<file path="config.mk">
export PLATFORM = asap7
export DESIGN_NAME = processador_parametrizado_flat
export DESIGN_NICKNAME = d
export VERILOG_FILES = /design/src/rtl/processador_parametrizado_if.sv /design/src/rtl/processador_parametrizado.sv /design/src/flat_wrapper.sv
export SDC_FILE = /design/constraint.sdc
export NUM_CORES = 1
export LEC_CHECK = 0
export ABC_AREA = 1
export BUFFER_PORTS_ARGS = -buffer_cell BUFx3_ASAP7_75t_R
export CORE_MARGIN = 2.5
export CORE_UTILIZATION = 65
export CORNER = TC
export DETAILED_ROUTE_END_ITERATION = 12
export PLACE_DENSITY = 0.92
export SYNTH_ARGS = -nofsm -noshare
export SYNTH_HDL_FRONTEND = slang
export SYNTH_SLANG_ARGS = --single-unit
</file>
<file path="constraint.sdc">
# times in ps, capacitances in fF
create_clock -name clock -period 910 [get_ports clock]
set_input_delay 182 -clock clock [delete_from_list [all_inputs] [get_ports clock]]
set_output_delay 182 -clock clock [all_outputs]
set_load 2 [all_outputs]
</file>
<file path="src/rtl/processador_parametrizado_if.sv">
// Control/load/status bundle for processador_parametrizado.
// The master side loads memory and pulses start/step; the slave side is the core.
interface processador_parametrizado_if #(
  parameter int DATA_W = 8,
  parameter int ADDR_W = 4
);
  logic              start;
  logic              load_en;
  logic [ADDR_W-1:0] load_addr;
  logic [DATA_W-1:0] load_data;
  logic              step;
  logic [DATA_W-1:0] acc;
  logic [ADDR_W-1:0] pc;
  logic              carry;
  logic [DATA_W-1:0] out_port;
  logic              busy;
  logic              halted;

  modport master (
    output start, load_en, load_addr, load_data, step,
    input  acc, pc, carry, out_port, busy, halted
  );

  modport slave (
    input  start, load_en, load_addr, load_data, step,
    output acc, pc, carry, out_port, busy, halted
  );
endinterface

</file>
<file path="src/rtl/processador_parametrizado.sv">
// Accumulator CPU, 3 cycles per instruction (FETCH/DECODE/EXEC), 2^ADDR_W-word memory.
// Define PROCESSADOR_STEP_EN to park in WAIT after each instruction until a step pulse.
module processador_parametrizado #(
  parameter int DATA_W = 8,
  parameter int ADDR_W = 4
) (
  input  logic clock,
  input  logic reset,
  processador_parametrizado_if.slave bus
);
  localparam int DEPTH = 1 << ADDR_W;
  localparam int IR_W  = 4 + ADDR_W;

  typedef enum logic [2:0] {
    S_IDLE, S_FETCH, S_DECODE, S_EXEC, S_HALT
`ifdef PROCESSADOR_STEP_EN
    , S_WAIT
`endif
  } state_t;

  state_t            state_q;
  logic [DATA_W-1:0] acc_q, acc_d;
  logic [ADDR_W-1:0] pc_q, pc_d;
  logic              carry_q, carry_d;
  logic [DATA_W-1:0] out_q, out_d;
  logic [IR_W-1:0]   ir_q;
  logic [DATA_W-1:0] mdr_q;
  logic              busy_q, halted_q;
  logic [DATA_W-1:0] mem_q [DEPTH];

  logic [3:0]        opcode;
  logic [ADDR_W-1:0] operand;
  logic              idle_like;
  logic              mem_we;
  logic [ADDR_W-1:0] mem_waddr;
  logic [DATA_W-1:0] mem_wdata;

  assign opcode    = ir_q[IR_W-1:ADDR_W];
  assign operand   = ir_q[ADDR_W-1:0];
  assign idle_like = (state_q == S_IDLE) || (state_q == S_HALT);

`ifndef PROCESSADOR_STEP_EN
  logic unused_step;
  assign unused_step = bus.step;
`endif

  // Loader and STA share one write port; they can never collide since
  // loading is only honoured outside of execution.
  always_comb begin
    mem_we    = 1'b0;
    mem_waddr = bus.load_addr;
    mem_wdata = bus.load_data;
    if (idle_like && bus.load_en) begin
      mem_we = 1'b1;
    end else if (state_q == S_EXEC && opcode == 4'h2) begin
      mem_we    = 1'b1;
      mem_waddr = operand;
      mem_wdata = acc_q;
    end
  end

  // Memory is deliberately outside the reset domain so programs survive reset.
  always_ff @(posedge clock) begin
    if (mem_we) mem_q[mem_waddr] <= mem_wdata;
  end

  // EXEC datapath result
  always_comb begin
    acc_d   = acc_q;
    carry_d = carry_q;
    pc_d    = pc_q;
    out_d   = out_q;
    case (opcode)
      4'h1: acc_d = mdr_q;
      4'h3: {carry_d, acc_d} = {1'b0, acc_q} + {1'b0, mdr_q};
      4'h4: {carry_d, acc_d} = {1'b0, acc_q} - {1'b0, mdr_q};
      4'h5: acc_d = acc_q & mdr_q;
      4'h6: acc_d = acc_q | mdr_q;
      4'h7: acc_d = acc_q ^ mdr_q;
      4'h8: acc_d = {{(DATA_W-ADDR_W){1'b0}}, operand};
      4'h9: pc_d  = operand;
      4'hA: if (acc_q == '0) pc_d = operand;
      4'hB: if (carry_q)     pc_d = operand;
      4'hC: acc_d = ~acc_q;
      4'hD: {carry_d, acc_d} = {acc_q, 1'b0};
      4'hE: out_d = acc_q;
      default: ;
    endcase
  end

  always_ff @(posedge clock or posedge reset) begin
    if (reset) begin
      state_q  <= S_IDLE;
      acc_q    <= '0;
      pc_q     <= '0;
      carry_q  <= 1'b0;
      out_q    <= '0;
      ir_q     <= '0;
      mdr_q    <= '0;
      busy_q   <= 1'b0;
      halted_q <= 1'b0;
    end else begin
      case (state_q)
        S_IDLE, S_HALT: begin
          if (bus.start) begin
            state_q  <= S_FETCH;
            pc_q     <= '0;
            acc_q    <= '0;
            carry_q  <= 1'b0;
            busy_q   <= 1'b1;
            halted_q <= 1'b0;
          end
        end
        S_FETCH: begin
          ir_q    <= mem_q[pc_q][IR_W-1:0];
          pc_q    <= pc_q + ADDR_W'(1);
          state_q <= S_DECODE;
        end
        S_DECODE: begin
          mdr_q   <= mem_q[operand];
          state_q <= S_EXEC;
        end
        S_EXEC: begin
          acc_q   <= acc_d;
          carry_q <= carry_d;
          pc_q    <= pc_d;
          out_q   <= out_d;
          if (opcode == 4'hF) begin
            state_q  <= S_HALT;
            busy_q   <= 1'b0;
            halted_q <= 1'b1;
          end else begin
`ifdef PROCESSADOR_STEP_EN
            state_q <= S_WAIT;
`else
            state_q <= S_FETCH;
`endif
          end
        end
`ifdef PROCESSADOR_STEP_EN
        S_WAIT: if (bus.step) state_q <= S_FETCH;
`endif
        default: begin
          state_q  <= S_IDLE;
          busy_q   <= 1'b0;
          halted_q <= 1'b0;
        end
      endcase
    end
  end

  assign bus.acc      = acc_q;
  assign bus.pc       = pc_q;
  assign bus.carry    = carry_q;
  assign bus.out_port = out_q;
  assign bus.busy     = busy_q;
  assign bus.halted   = halted_q;
endmodule

</file>
<file path="src/flat_wrapper.sv">
// flat-port wrapper written by rule: the top's interface ports become plain ports
module processador_parametrizado_flat 
#(
  parameter int DATA_W = 8,
  parameter int ADDR_W = 4
)
  (clock, reset, bus_start, bus_load_en, bus_load_addr, bus_load_data, bus_step, bus_acc, bus_pc, bus_carry, bus_out_port, bus_busy, bus_halted);
  processador_parametrizado_if #(.DATA_W(DATA_W), .ADDR_W(ADDR_W)) bus_i ();
  input  logic clock;
  input  logic reset;
  input wire logic [$bits(bus_i.start)-1:0] bus_start;
  input wire logic [$bits(bus_i.load_en)-1:0] bus_load_en;
  input wire logic [$bits(bus_i.load_addr)-1:0] bus_load_addr;
  input wire logic [$bits(bus_i.load_data)-1:0] bus_load_data;
  input wire logic [$bits(bus_i.step)-1:0] bus_step;
  output wire logic [$bits(bus_i.acc)-1:0] bus_acc;
  output wire logic [$bits(bus_i.pc)-1:0] bus_pc;
  output wire logic [$bits(bus_i.carry)-1:0] bus_carry;
  output wire logic [$bits(bus_i.out_port)-1:0] bus_out_port;
  output wire logic [$bits(bus_i.busy)-1:0] bus_busy;
  output wire logic [$bits(bus_i.halted)-1:0] bus_halted;
  assign bus_i.start = bus_start;
  assign bus_i.load_en = bus_load_en;
  assign bus_i.load_addr = bus_load_addr;
  assign bus_i.load_data = bus_load_data;
  assign bus_i.step = bus_step;
  assign bus_acc = bus_i.acc;
  assign bus_pc = bus_i.pc;
  assign bus_carry = bus_i.carry;
  assign bus_out_port = bus_i.out_port;
  assign bus_busy = bus_i.busy;
  assign bus_halted = bus_i.halted;
  processador_parametrizado #(.DATA_W(DATA_W), .ADDR_W(ADDR_W)) u_core (.clock(clock), .reset(reset), .bus(bus_i));
endmodule
</file>
# Word level (Yosys, flattened, before mapping)
# Memories as Yosys holds them, arrays and structs flattened. A register that Yosys moved wholly into a read port is not among the register bits.
# Index checks and enable logic that the tools add are counted.
[word_totals]
register_bits = 26
latch_bits = 0
ram_bits = 128
rom_bits = 0
output_inout_bits = 23
wordCells = 83
memories = 1
[op_classes]
add_sub_neg = 3
n_mul = 0
div = 0
order_cmp = 0
eq_ne = 26
shifts = 0
n_mux = 27
bitwise_logic = 5
n_reduce_logical = 14
[mem_list]
columns = ["name", "words", "word_bits", "rd", "rd_clocked_by_memory_dff", "write_ports", "line", "source"]
rows = [
  ["u_core.mem_q", 16, 8, 2, 2, 1, "processador_parametrizado.sv:29", "logic [DATA_W-1:0] mem_q [DEPTH];"],
]
[ops]
columns = ["operator", "count"]
rows = [
  ["$pmux W8 S9", 1],
  ["$eq A4 B4 Y1 const B", 8],
  ["$mux W8", 3],
  ["$pmux W4 S3", 2],
  ["$mux W4", 5],
  ["$eq A4 B3 Y1 const B", 4],
  ["$pmux W8 S2", 1],
  ["$pmux W3 S4", 1],
  ["$ne A10 B10 Y1 const B", 1],
  ["$add A8 B8 Y9", 1],
  ["$pmux W1 S3", 3],
  ["$reduce_and A3 Y1", 3],
  ["$sub A8 B8 Y9", 1],
  ["$and A8 B8 Y8", 1],
  ["$eq A4 B2 Y1 const B", 2],
  ["$logic_not A8 Y1", 1],
  ["$mux W1", 8],
  ["$ne A4 B4 Y1 const B", 2],
  ["$not A8 Y8", 1],
  ["$or A8 B8 Y8", 1],
  ["$xor A8 B8 Y8", 1],
  ["$eq A3 B2 Y1 const B", 2],
  ["$mux W3", 2],
  ["$reduce_and A5 Y1", 1],
  ["other kinds (16)", 19],
]

# Longest topological paths before layout
# Gate-level depths: netlist (run 1).
[depth]
ltp_word = 6
depth_mapped = 13
depth_no_buf = 12

# Worst setup path before layout (run 1)
# No wires, ideal clock.
[synth_path]
path_kind = "input-to-reg"
startpoint = "in bus_load_addr[3]"
endpoint = "mem u_core.mem_q[4][0]"
arrival_time_ps = 355.3
setup_slack_ps = 534.0
cell_stages = 7
n_path_buf = 2
cell_sequence = "AO21x1 -> NAND2x1 -> AND2x2 -> BUFx3 -> BUFx2 -> NAND3x1 -> NAND2x1"
[synth_via]
elab_chain_len = 2
[synth_lines]
columns = ["item", "line", "source"]
rows = [
  ["start: declaration", "flat_wrapper.sv:13", "input wire logic [$bits(bus_i.load_addr)-1:0] bus_load_addr;"],
  ["$mux W4", "processador_parametrizado.sv:55", "end else if (state_q == S_EXEC && opcode == 4'h2) begin"],
  ["$mux W4 *", "processador_parametrizado.sv:53", "if (idle_like && bus.load_en) begin"],
  ["end: declaration", "processador_parametrizado.sv:29", ""],
]
# Every way passes the cells marked *; elsewhere a longest branch is shown, timed or not.

# Worst setup path after layout (run 1)
[layout_path]
startpoint = "reg u_core.ir_q[4] (read register of u_core.mem_q)"
endpoint = "mem u_core.mem_q[6][4]"
[layout_via]
elab_chain_len = 6
[layout_lines]
columns = ["item", "line", "source"]
rows = [
  ["start: declaration", "processador_parametrizado.sv:26", "logic [IR_W-1:0] ir_q;"],
  ["$eq A4 B2 Y1 *", "processador_parametrizado.sv:55", ""],
  ["$logic_and A1 B1 Y1 *", "processador_parametrizado.sv:55", ""],
  ["$mux W1", "processador_parametrizado.sv:55", ""],
  ["$mux W1", "processador_parametrizado.sv:53", ""],
  ["$mux W1", "processador_parametrizado.sv:64", "if (mem_we) mem_q[mem_waddr] <= mem_wdata;"],
  ["$mux W1 (not written as such)", "processador_parametrizado.sv:64", ""],
]
# Marked as above.

==> reports/results.ini, run 1 <==
[worst_setup_path]
endpoint_kind = flip-flop
crit_fanout = 33
start_kind = flip-flop
r2r_slack_ps = 301
cp_data_required_time_ps = 982
worstPathArrival_ps = 680
critPathLaunch = u_core.ir_q[4]$_DFFE_PP0P_
path_class = reg2reg
crit_path_end = u_core.mem_q[6][4]$_DFFE_PP_
reg2reg_depth = 12
r2r-start = u_core.ir_q[4]$_DFFE_PP0P_
timing.rr.end = u_core.mem_q[6][4]$_DFFE_PP_

[cts]
cts_sinks = 170
max-clock-path-buffers = 2
cts_hold_buffers = 0
cts_tree = done
cts-resized-gates = 0
htree_levels = 4
cts_root_buf = BUFx4
clkSlewWorstSetupHoldPaths_ps = 20
cts_setup_buffers = 0
cts_made_buffers = 17
clk_latency_ps = 89

[sta]
fin_crit_sh_pct = 66.9
rsz0062_at_grt = false
finalHoldViolations = 0
slew_headroom_pct = 16.5
finalSetupTns_ps = 0
worst_slack_ps = 301
drv_slew = 0
skew_ps = 7.41
fmax_mhz = 1640
worst_pin_slew_ps = 267
min_period_ps = 609
setup_violations = 0

[drt]
drt-m2-wl_mm = 1.33
first_pass_iters = 4
route.m4.wl_um = 701
vias = 14562
wl_m3_mm = 2.31
drtIter0Drc = 335
wl_per_cell_um = 2.56
drc = 0
dr.max_layer_used = M6
drt-total-wl_mm = 4.47
viasPerCell = 8.34
detail-route-antenna-nets = 0

[logic_synthesis]
syn_inst = 1622
async_flop_share_pct = 24.7
yosysUniqueCellTypes = 37
ys_ff_latch = 170
synth.avg_cell_area_um2 = 0.119
yosysWarnings = 1
synthFlopType = DFFHQNx1
syn_area_um2 = 193
seq_area_frac_synth_pct = 27.6

[cells_and_area]
layout.nets = 1625
num_antenna_cells = 0
regArea_um2 = 53.2
fillers = 1368
area_growth_pct = 2.88
multi_input_area_um2 = 119
layout-drive-gt1-share_pct = 13.1

[place]
dp_slack_ps = 323
io_buffers = 38
dp_hpwl_mm = 2.83
place.gp.congestion = 0.587

[pwr]
power_mw = 1.62
p_per_area_nw_per_um2 = 8170
p_leak_nw = 151
irDropWorstVdd_v = 0.00311

[grt]
grt_max_degree = 62
grt_pass1_wl_mm = 6.79
grt-ovfl-total = 0
grt_pass1_vias = 12801
track_usage_pct = 10.8

[floorplanning]
fp.dieH_um = 22.2
fp.coreArea_um2 = 292
ioPinCount = 40
dieArea_um2 = 494
row_count = 63
die_width_um = 22.2
initial_core_util_pct = 66.1

[worst_hold_path]
hold_path.class = reg2reg

[status]
outcome = finished, final reports clean

[run]
drv_cap = 0

[placed cells by master (no fill, tap or decap), types with 2 or more instances in the layout]
| cell type | synthesis | final |
|---|---|---|
| NOR3x1 | 3 | 3 |
| XNOR2x2 | 4 | 4 |
| FAx1 | 2 | 2 |
| TIEHIx1 | 1 | 42 |
| INVx6 | 0 | 4 |
| BUFx10 | 0 | 19 |
| NAND2x2 | 2 | 2 |
| DFFHQNx1 | 128 | 128 |
| INVx2 | 8 | 9 |
| NOR2x2 | 7 | 7 |
| AO32x1 | 19 | 19 |
| AND2x2 | 15 | 15 |
| NAND2x1 | 271 | 271 |
| CKINVDCx6p67 | 0 | 2 |
| BUFx3 | 36 | 59 |
| OAI22x1 | 2 | 2 |
| NOR2x1 | 76 | 76 |
| XOR2x2 | 9 | 9 |
| CKINVDCx5p33 | 0 | 2 |
| OR3x1 | 57 | 57 |
| AND5x1 | 8 | 8 |
| OA21x2 | 64 | 64 |
| AND3x1 | 14 | 14 |
| DFFASRHQNx1 | 42 | 42 |
| AND4x1 | 3 | 3 |
| OAI21x1 | 188 | 188 |
| NAND3x1 | 136 | 136 |
| AO21x1 | 159 | 159 |
| AOI22x1 | 10 | 10 |
| INVx3 | 1 | 4 |
| OA211x2 | 8 | 8 |
| INVx1 | 199 | 197 |
| AOI221x1 | 8 | 8 |
| AOI21x1 | 40 | 40 |
[cells in the mapped netlist (all sizes together), types with 40 or more instances]
cell | n | area [um^2]
AO21 | 159 | 13.9
AOI21 | 40 | 4.67
BUF | 135 | 11.3
DFFASRHQN | 42 | 15.9
DFFHQN | 128 | 37.3
INV | 208 | 9.24
NAND2 | 273 | 24.0
NAND3 | 136 | 21.8
NOR2 | 83 | 7.67
OA21 | 64 | 6.53
OAI21 | 188 | 21.9
OR3 | 58 | 5.09
[report_power, final]
part	internal [mW]	switching (mW)	total, mW
combinational	0.363	0.592	0.956
clock	0.101	0.0981	0.199
sequential	0.391	0.0771	0.468
[critical path, stage by stage, from the launching register on]
cell and delay [ps]:
DFFASRHQNx1 74, INVx2 29, NOR2x1 23, INVx2 19
NOR2x2 24, NAND2x2 54, NOR2x1 35, OAI21x1 35
NOR2x2 15, BUFx3 67, INVx2 141, OAI21x1 28
NAND2x1 16
[registers in the layout, indices dropped and copies added (netlist names)]
signal,cells
u_core.mem_q,128
u_core.bus.acc,8
u_core.bus.out_port,8
u_core.ir_q,8
u_core.mdr_q,8
u_core.bus.pc,4
u_core.state_q,3
u_core.bus.busy,1
u_core.bus.carry,1
u_core.bus.halted,1
[per-stage QoR]
stage          instance area [um^2]  utilization, %  hold slack [ps]  std cells
3_5_place_dp                    192            65.9             62.8       1713
4_1_cts                         199            68.0             62.8       1745
5_1_grt                         199            68.0             66.1       1745
6_report                        199            68.0             62.7       1745
2_1_floorplan                   195               -             61.1       1663
3_3_place_gp                    192            65.9             62.5       1713
[cell type report]
class / count / share of cell area (%)
clock buffer: 21 / 2.06
clock inverter: 11 / 1.04
inverter: 208 / 4.68
multi-input combinational: 1108 / 60.0
sequential: 170 / 26.8
tap: 126 / 1.85
tie: 42 / 0.925
timing repair buffer: 59 / 2.60
[kinds of logic (layout without fill, tap and decap cells)]
kind of cell / Yosys count / in the layout / synth area share (%)
and+or+nand+nor: 593 / 593 / 32.6
AOI/OAI and AO/OA: 500 / 500 / 27.9
buffers and inverters: 343 / 299 / 10.6
DFF: 170 / 170 / 27.6
xor gates and xnor gates: 13 / 13 / 1.08
adders and majority gates: 2 / 2 / 0.212
other: 1 / 42 / 0.0227
[metal layers]
layer  vias up  global-route usage [%]
M7           -                       0
M6           0                       0
M5           2                    2.41
M4         152                    2.38
M3        1368                    23.5
M2        7767                    23.5
M1        5273                       -
[worst min-delay path by stage]
stage	startpoint	endpoint	slack, ps	cells past startpoint
floorplan	u_core.mem_q[10][6]$_DFFE_PP_	u_core.mem_q[10][6]$_DFFE_PP_	61	3
global placement	u_core.mem_q[8][6]$_DFFE_PP_	u_core.mem_q[8][6]$_DFFE_PP_	62	3
detailed placement	u_core.mem_q[2][1]$_DFFE_PP_	u_core.mem_q[2][1]$_DFFE_PP_	63	3
CTS	u_core.mem_q[2][1]$_DFFE_PP_	u_core.mem_q[2][1]$_DFFE_PP_	63	3
global route	u_core.mem_q[2][2]$_DFFE_PP_	u_core.mem_q[2][2]$_DFFE_PP_	66	3
finish	u_core.mem_q[2][1]$_DFFE_PP_	u_core.mem_q[2][1]$_DFFE_PP_	63	3
Note: power is estimated with default switching activity, not from simulation.
==> run 2, diff against run 1 <==
--- a/config.mk
+++ b/config.mk
@@ -8,10 +8,10 @@
 export ABC_AREA = 1
 export BUFFER_PORTS_ARGS = -buffer_cell BUFx3_ASAP7_75t_R
 export CORE_MARGIN = 2.5
-export CORE_UTILIZATION = 65
+export CORE_UTILIZATION = 63
 export CORNER = TC
 export DETAILED_ROUTE_END_ITERATION = 12
-export PLACE_DENSITY = 0.92
+export PLACE_DENSITY = 0.9
 export SYNTH_ARGS = -nofsm -noshare
 export SYNTH_HDL_FRONTEND = slang
 export SYNTH_SLANG_ARGS = --single-unit
==> constraint.sdc (replaced) <==
# times in ps, capacitances in fF
create_clock -name clock -period 578 [get_ports clock]
set_input_delay 115.6 -clock clock [delete_from_list [all_inputs] [get_ports clock]]
set_output_delay 115.6 -clock clock [all_outputs]
set_load 2 [all_outputs]
==> run 2 against run 1 <==
Via count fell by 0.32%; clock skew up 1.9 ps; cell count up 0.46%; utilization down 1.5 points; cell area increased by 0.97%; worst hold slack better by 0.32 ps; register-to-register slack worse by 200 ps; sequential power up 57%; sequential cell count unchanged; non-clock buffer count increased by 6; die area increased by 2.5%; maximum frequency rose by 27%; largest cell class unchanged.
==> reports/results.ini, run 2 (same netlist as run 1, synthesis figures left out) <==
[floorplanning]
die_width_um = 22.5  ; +1.2%
initial_core_util_pct = 64.0  ; -2.0 points
fp.dieH_um = 22.5  ; +1.2%
row_count = 64  ; +1.6%
fp.coreArea_um2 = 301  ; +3.2%
dieArea_um2 = 506  ; +2.5%
ioPinCount = 40  ; unchanged

[sta]
fmax_mhz = 2090  ; +27%
rsz0062_at_grt = false
fin_crit_sh_pct = 82.8  ; +16 points
skew_ps = 9.31  ; +1.90 ps
worst_pin_slew_ps = 271  ; +3.81 ps
finalSetupTns_ps = 0  ; unchanged
finalHoldViolations = 0  ; unchanged
setup_violations = 0  ; unchanged
slew_headroom_pct = 15.3  ; -1.2 points
worst_slack_ps = 99.6  ; -202 ps
drv_slew = 0  ; unchanged
min_period_ps = 478  ; -130 ps

[grt]
grt_max_degree = 84  ; +35%
track_usage_pct = 10.6  ; -0.17 points
grt-ovfl-total = 0  ; unchanged
grt_pass1_vias = 12966  ; +1.3%
grt_pass1_wl_mm = 6.90  ; +1.7%

[worst_setup_path]
cp_cell_sequence = INVx1 -> AND3x1 -> NAND2x1 -> OR3x1 -> NAND2x1 -> INVx1 -> NOR2x2 -> INVx2 -> OAI21x1 -> NAND2x1
r2r-start = u_core.state_q[0]$_DFFE_PP0P_
reg2reg_depth = 10  ; -2
path_class = reg2reg
endpoint_kind = flip-flop
cp_num_cells = 10  ; -2
start_kind = flip-flop
crit_fanout = 32  ; -3.0%
r2r_slack_ps = 100  ; -202 ps
critPathLaunch = u_core.state_q[0]$_DFFE_PP0P_
cp_common_cell = NAND2x1
crit_path_end = u_core.mem_q[12][3]$_DFFE_PP_
slowest_stage = INVx2
cp_top_family = simple AND/OR/NAND/NOR gates
timing.rr.end = u_core.mem_q[12][3]$_DFFE_PP_
cp_data_required_time_ps = 660  ; -322 ps
cpPeakStageDelay_ps = 92  ; -49 ps
path_buf_inv = 3  ; -1
worstPathArrival_ps = 560  ; -120 ps

[drt]
vias = 14515  ; -0.32%
first_pass_iters = 4  ; unchanged
drtIter0Drc = 290  ; -13%
drc = 0  ; unchanged
viasPerCell = 8.28  ; -0.78%
wl_per_cell_um = 2.59  ; +1.3%
detail-route-antenna-nets = 0  ; unchanged
drt-total-wl_mm = 4.55  ; +1.7%

[cts]
cts_root_buf = BUFx4
clk_latency_ps = 90  ; about the same
clkSlewWorstSetupHoldPaths_ps = 19  ; about the same
cts_setup_buffers = 0  ; unchanged
cts_sinks = 170  ; unchanged
cts_made_buffers = 17  ; unchanged
htree_levels = 4  ; unchanged
max-clock-path-buffers = 2  ; unchanged
cts-resized-gates = 0  ; unchanged
cts_hold_buffers = 0  ; unchanged
cts_tree = done

[place]
dp.cells = 1721  ; +0.47%
io_buffers = 38  ; unchanged
dp_slack_ps = 115  ; -207 ps
placed_area_um2 = 193  ; +0.55%
dp_hpwl_mm = 2.92  ; +3.2%
place.gp.congestion = 0.590  ; +0.61%

[cells_and_area]
final_cell_mix = 271 x NAND2x1, 197 x INVx1, 188 x OAI21x1
layout_commonest_cell = NAND2x1
layout.nets = 1631  ; +0.37%
largest_reg_flops = 128  ; unchanged
layout-drive-gt1-share_pct = 13.4  ; +0.32 points
top_register = u_core.mem_q
num_antenna_cells = 0  ; unchanged
fillers = 1392  ; +1.8%
fin_cells = 1753  ; +0.46%
finalInstanceArea_um2 = 200  ; +0.97%
area_growth_pct = 3.88

[status]
outcome = finished, final reports clean

[pwr]
p_leak_nw = 154  ; +2.2%
p_per_area_nw_per_um2 = 12900  ; +58%
irDropWorstVdd_v = 0.00475  ; +52%

[run]
drv_cap = 0  ; unchanged

[worst_hold_path]
hold_path.class = reg2reg
min_path_cells = 3  ; unchanged

[run 2: cell types whose count changed in the layout (fill, tap and decap cells not counted), moves of 2 or more]
cell	before	now
BUFx24	0	2
BUFx6f	0	6
BUFx10	19	17
INVx6	4	2
[run 2: worst min path at each step]
stage | start | end | slack (ps)
detailed placement | u_core.mem_q[0][1]$_DFFE_PP_ | u_core.mem_q[0][1]$_DFFE_PP_ | 63
floorplan | u_core.mem_q[10][6]$_DFFE_PP_ | u_core.mem_q[10][6]$_DFFE_PP_ | 61
finish | u_core.mem_q[4][0]$_DFFE_PP_ | u_core.mem_q[4][0]$_DFFE_PP_ | 63
global route | u_core.mem_q[2][4]$_DFFE_PP_ | u_core.mem_q[2][4]$_DFFE_PP_ | 66
global placement | u_core.mem_q[10][6]$_DFFE_PP_ | u_core.mem_q[10][6]$_DFFE_PP_ | 62
CTS | u_core.mem_q[2][4]$_DFFE_PP_ | u_core.mem_q[2][4]$_DFFE_PP_ | 63
[run 2: worst reg2reg max path: cells and delay by family (launching register included)]
family                 cells  stage delay, ps
AOI/OAI and AO/OA          1              53
buffers and inverters      3             145
DFF                        1              75
and+or+nand+nor            6             200
[run 2: layout make-up]
cell class,count,area [um^2],area share (%)
Multi-Input combinational cell,1108,119,59.4
Sequential cell,170,53.2,26.6
Inverter,208,9.29,4.63
Timing Repair Buffer,65,6.15,3.07
Clock buffer,21,4.48,2.23
Tap cell,128,3.73,1.86
Clock inverter,11,2.55,1.27
Tie cell,42,1.84,0.916
[run 2: through the flow]
step | utilization, % | hold slack (ps) | power (mW)
global route | 66.5 | 65.6 | 2.66
CTS | 66.5 | 63.1 | 2.56
finish | 66.5 | 63.0 | 2.59
global placement | 64.2 | 62.2 | 2.21
detailed placement | 64.2 | 63.0 | 2.24
floorplan | - | 61.1 | 2.07
[run 2: where the power goes]
part	internal (mW)	switching, mW	total (mW)
Sequential	0.614	0.122	0.736
Clock	0.177	0.159	0.336
Combinational	0.579	0.939	1.52
[run 2: per-layer routing]
metal | track usage, % | up-vias | wire, um
M1 | - | 5285 | -
M2 | 22.6 | 7760 | 1350
M3 | 23.0 | 1293 | 2350
M4 | 2.37 | 156 | 677
M5 | 2.71 | 12 | 147
M6 | 0.0726 | 9 | 8
M7 | 0.344 | - | 15
==> run 3, diff against run 2 <==
--- a/config.mk
+++ b/config.mk
@@ -8,10 +8,10 @@
 export ABC_AREA = 1
 export BUFFER_PORTS_ARGS = -buffer_cell BUFx3_ASAP7_75t_R
 export CORE_MARGIN = 2.5
-export CORE_UTILIZATION = 63
+export CORE_UTILIZATION = 57
 export CORNER = TC
 export DETAILED_ROUTE_END_ITERATION = 12
-export PLACE_DENSITY = 0.9
+export PLACE_DENSITY = 0.86
 export SYNTH_ARGS = -nofsm -noshare
 export SYNTH_HDL_FRONTEND = slang
 export SYNTH_SLANG_ARGS = --single-unit
==> constraint.sdc (replaced) <==
# times in ps, capacitances in fF
create_clock -name clock -period 380 [get_ports clock]
set_input_delay 76 -clock clock [delete_from_list [all_inputs] [get_ports clock]]
set_output_delay 76 -clock clock [all_outputs]
set_load 2 [all_outputs]
==> run 3 against run 2 <==
Critical path type unchanged; die area up 8.1%; maximum frequency grew 30%; sequential cell count did not move; routed wire length up 0.18%.
==> reports/results.ini, run 3 (same netlist as run 1, synthesis figures left out) <==
[status]
outcome = finished, final reports clean

[run]
drv_cap = 0  ; unchanged

[cells_and_area]
top_register = u_core.mem_q
final_cell_mix = 270 x NAND2x1, 196 x INVx1, 188 x OAI21x1
finalInstanceArea_um2 = 206  ; +2.7%
area_growth_pct = 6.71
layout-drive-gt1-share_pct = 16.2  ; +2.8 points
layout_commonest_cell = NAND2x1
fin_cells = 1810  ; +3.3%
fillers = 1555  ; +12%
utilization_pct = 62.0  ; -4.5 points
num_antenna_cells = 0  ; unchanged
multi_input_area_um2 = 119  ; about the same
largest_reg_flops = 128  ; unchanged
regArea_um2 = 53.2  ; unchanged
layout.nets = 1682  ; +3.1%

[place]
place.gp.congestion = 0.591  ; about the same
io_buffers = 38  ; unchanged
placed_area_um2 = 199  ; +3.1%
dp.cells = 1777  ; +3.3%
dp_slack_ps = 8.13  ; -107 ps
dp_hpwl_mm = 3.06  ; +5.1%

[worst_setup_path]
cp_cell_sequence = INVx1 -> AND3x1 -> NAND2x1 -> OR3x1 -> NAND2x2 -> INVx2 -> NAND2x1 -> BUFx6f -> OAI21x1 -> NAND2x1
cp_common_cell = NAND2x1
slowest_stage = DFFASRHQNx1
endpoint_kind = flip-flop
crit_fanout = 32  ; unchanged
cpPeakStageDelay_ps = 74  ; -18 ps
worstPathArrival_ps = 441  ; -119 ps
start_kind = flip-flop
path_class = reg2reg
cp_data_required_time_ps = 453  ; -207 ps

[sta]
min_period_ps = 368  ; -110 ps
finalHoldViolations = 0  ; unchanged
worst_slack_ps = 11.7  ; -87.8 ps
fin_crit_sh_pct = 96.9  ; +14 points
finalSetupTns_ps = 0  ; unchanged
skew_ps = 6.52  ; -2.79 ps
rsz0062_at_grt = false
drv_slew = 0  ; unchanged
worst_pin_slew_ps = 193  ; -78.6 ps
slew_headroom_pct = 39.8  ; +25 points
setup_violations = 0  ; unchanged
fmax_mhz = 2720  ; +30%

[cts]
cts_sinks = 170  ; unchanged
cts_tree = done
max-clock-path-buffers = 2  ; unchanged
clk_latency_ps = 88  ; -2 ps
cts_root_buf = BUFx4
clkSlewWorstSetupHoldPaths_ps = 16  ; -2 ps
htree_levels = 4  ; unchanged
cts_made_buffers = 17  ; unchanged

[drt]
vias = 14617  ; +0.70%
detail-route-antenna-nets = 0  ; unchanged
drt-total-wl_mm = 4.56  ; +0.18%
drt-m2-wl_mm = 1.37  ; +1.3%
drtIter0Drc = 299  ; +3.1%
route.m4.wl_um = 693  ; +2.4%
wl_per_cell_um = 2.52  ; -3.0%
drc = 0  ; unchanged
wl_m3_mm = 2.36  ; +0.68%
viasPerCell = 8.08  ; -2.5%
first_pass_iters = 4  ; unchanged

[floorplanning]
fp.dieH_um = 23.4  ; +4.0%
ioPinCount = 40  ; unchanged
dieArea_um2 = 548  ; +8.1%
die_width_um = 23.4  ; +4.0%
initial_core_util_pct = 58.1  ; -5.9 points
fp.coreArea_um2 = 332  ; +10%
row_count = 67  ; +4.7%

[grt]
grt_pass1_vias = 13091  ; +0.96%
grt_max_degree = 68  ; -19%
grt_pass1_wl_mm = 7.02  ; +1.7%
grt-ovfl-total = 0  ; unchanged
track_usage_pct = 9.83  ; -0.76 points

[worst_hold_path]
hold_path.class = in2async

[pwr]
p_per_area_nw_per_um2 = 19200  ; +49%
p_leak_nw = 164  ; +6.3%
irDropWorstVdd_v = 0.00772  ; +63%

run 3: changes by cell type in the layout (fill, tap and decap cells not counted), sizes merged:
cell	delta
BUF	+51
CKINVDC	-1
INV	+1
run 3: per-layer routing:
metal | vias up | GRT usage, % | part of all wire (%)
M1 | 5388 | - | -
M2 | 7862 | 21.6 | 30
M3 | 1229 | 21.3 | 52
M4 | 136 | 2.28 | 15
M5 | 2 | 2.09 | 2.9
M6 | 0 | 0 | 0
M7 | - | 0 | 0
run 3: final timing paths:
check                                                    from                            end  slack [ps]  depth (start not counted)
worst max-delay path            u_core.state_q[0]$_DFFE_PP0P_   u_core.mem_q[7][1]$_DFFE_PP_          12                         10
worst min-delay path                                    reset    u_core.bus.busy$_DFFE_PP0P_          31                          2
worst max register to register  u_core.state_q[0]$_DFFE_PP0P_   u_core.mem_q[7][1]$_DFFE_PP_          12                         10
worst min register to register   u_core.mem_q[2][7]$_DFFE_PP_   u_core.mem_q[2][7]$_DFFE_PP_          63                          3
max in group asynchronous                               reset    u_core.mdr_q[0]$_DFFE_PP0P_         305                          2
min in group clock                                  bus_start  u_core.state_q[2]$_DFFE_PP0P_          34                          4
run 3: what timing repair did:
action	CTS	global route
setup buffers	0	1
resized for setup	0	4
hold buffers	0	0
endpoints found under the setup margin	0	68
run 3: area by class of cell:
cell class / instances / area share (%)
Clock buffer: 21 / 1.95
Clock inverter: 11 / 1.07
Inverter: 208 / 4.52
Multi-Input combinational cell: 1108 / 57.9
Sequential cell: 170 / 25.9
Tap cell: 134 / 1.90
Tie cell: 42 / 0.892
Timing Repair Buffer: 116 / 5.92
run 3: per-stage QoR:
stage                     power, mW  hold WS [ps]
after detailed placement       3.48          62.6
after floorplan                3.15          61.1
after global routing           4.08          31.1
after global placement         3.44          62.0
after CTS                      3.94          30.1
final                          3.96          30.8
run 3: report_power, final:
| part | total [mW] | internal [mW] | switching (mW) |
|---|---|---|---|
| clock network | 0.471 | 0.235 | 0.236 |
| registers | 1.08 | 0.935 | 0.148 |
| logic | 2.41 | 0.943 | 1.47 |
| total | 3.96 | 2.11 | 1.85 |
run 3: critical path: cells and delay by family, from the launching register on:
family          cells  cell delay, ps
flops               1              74
buf+inv             3              90
simple gates        6             154
compound gates      1              21
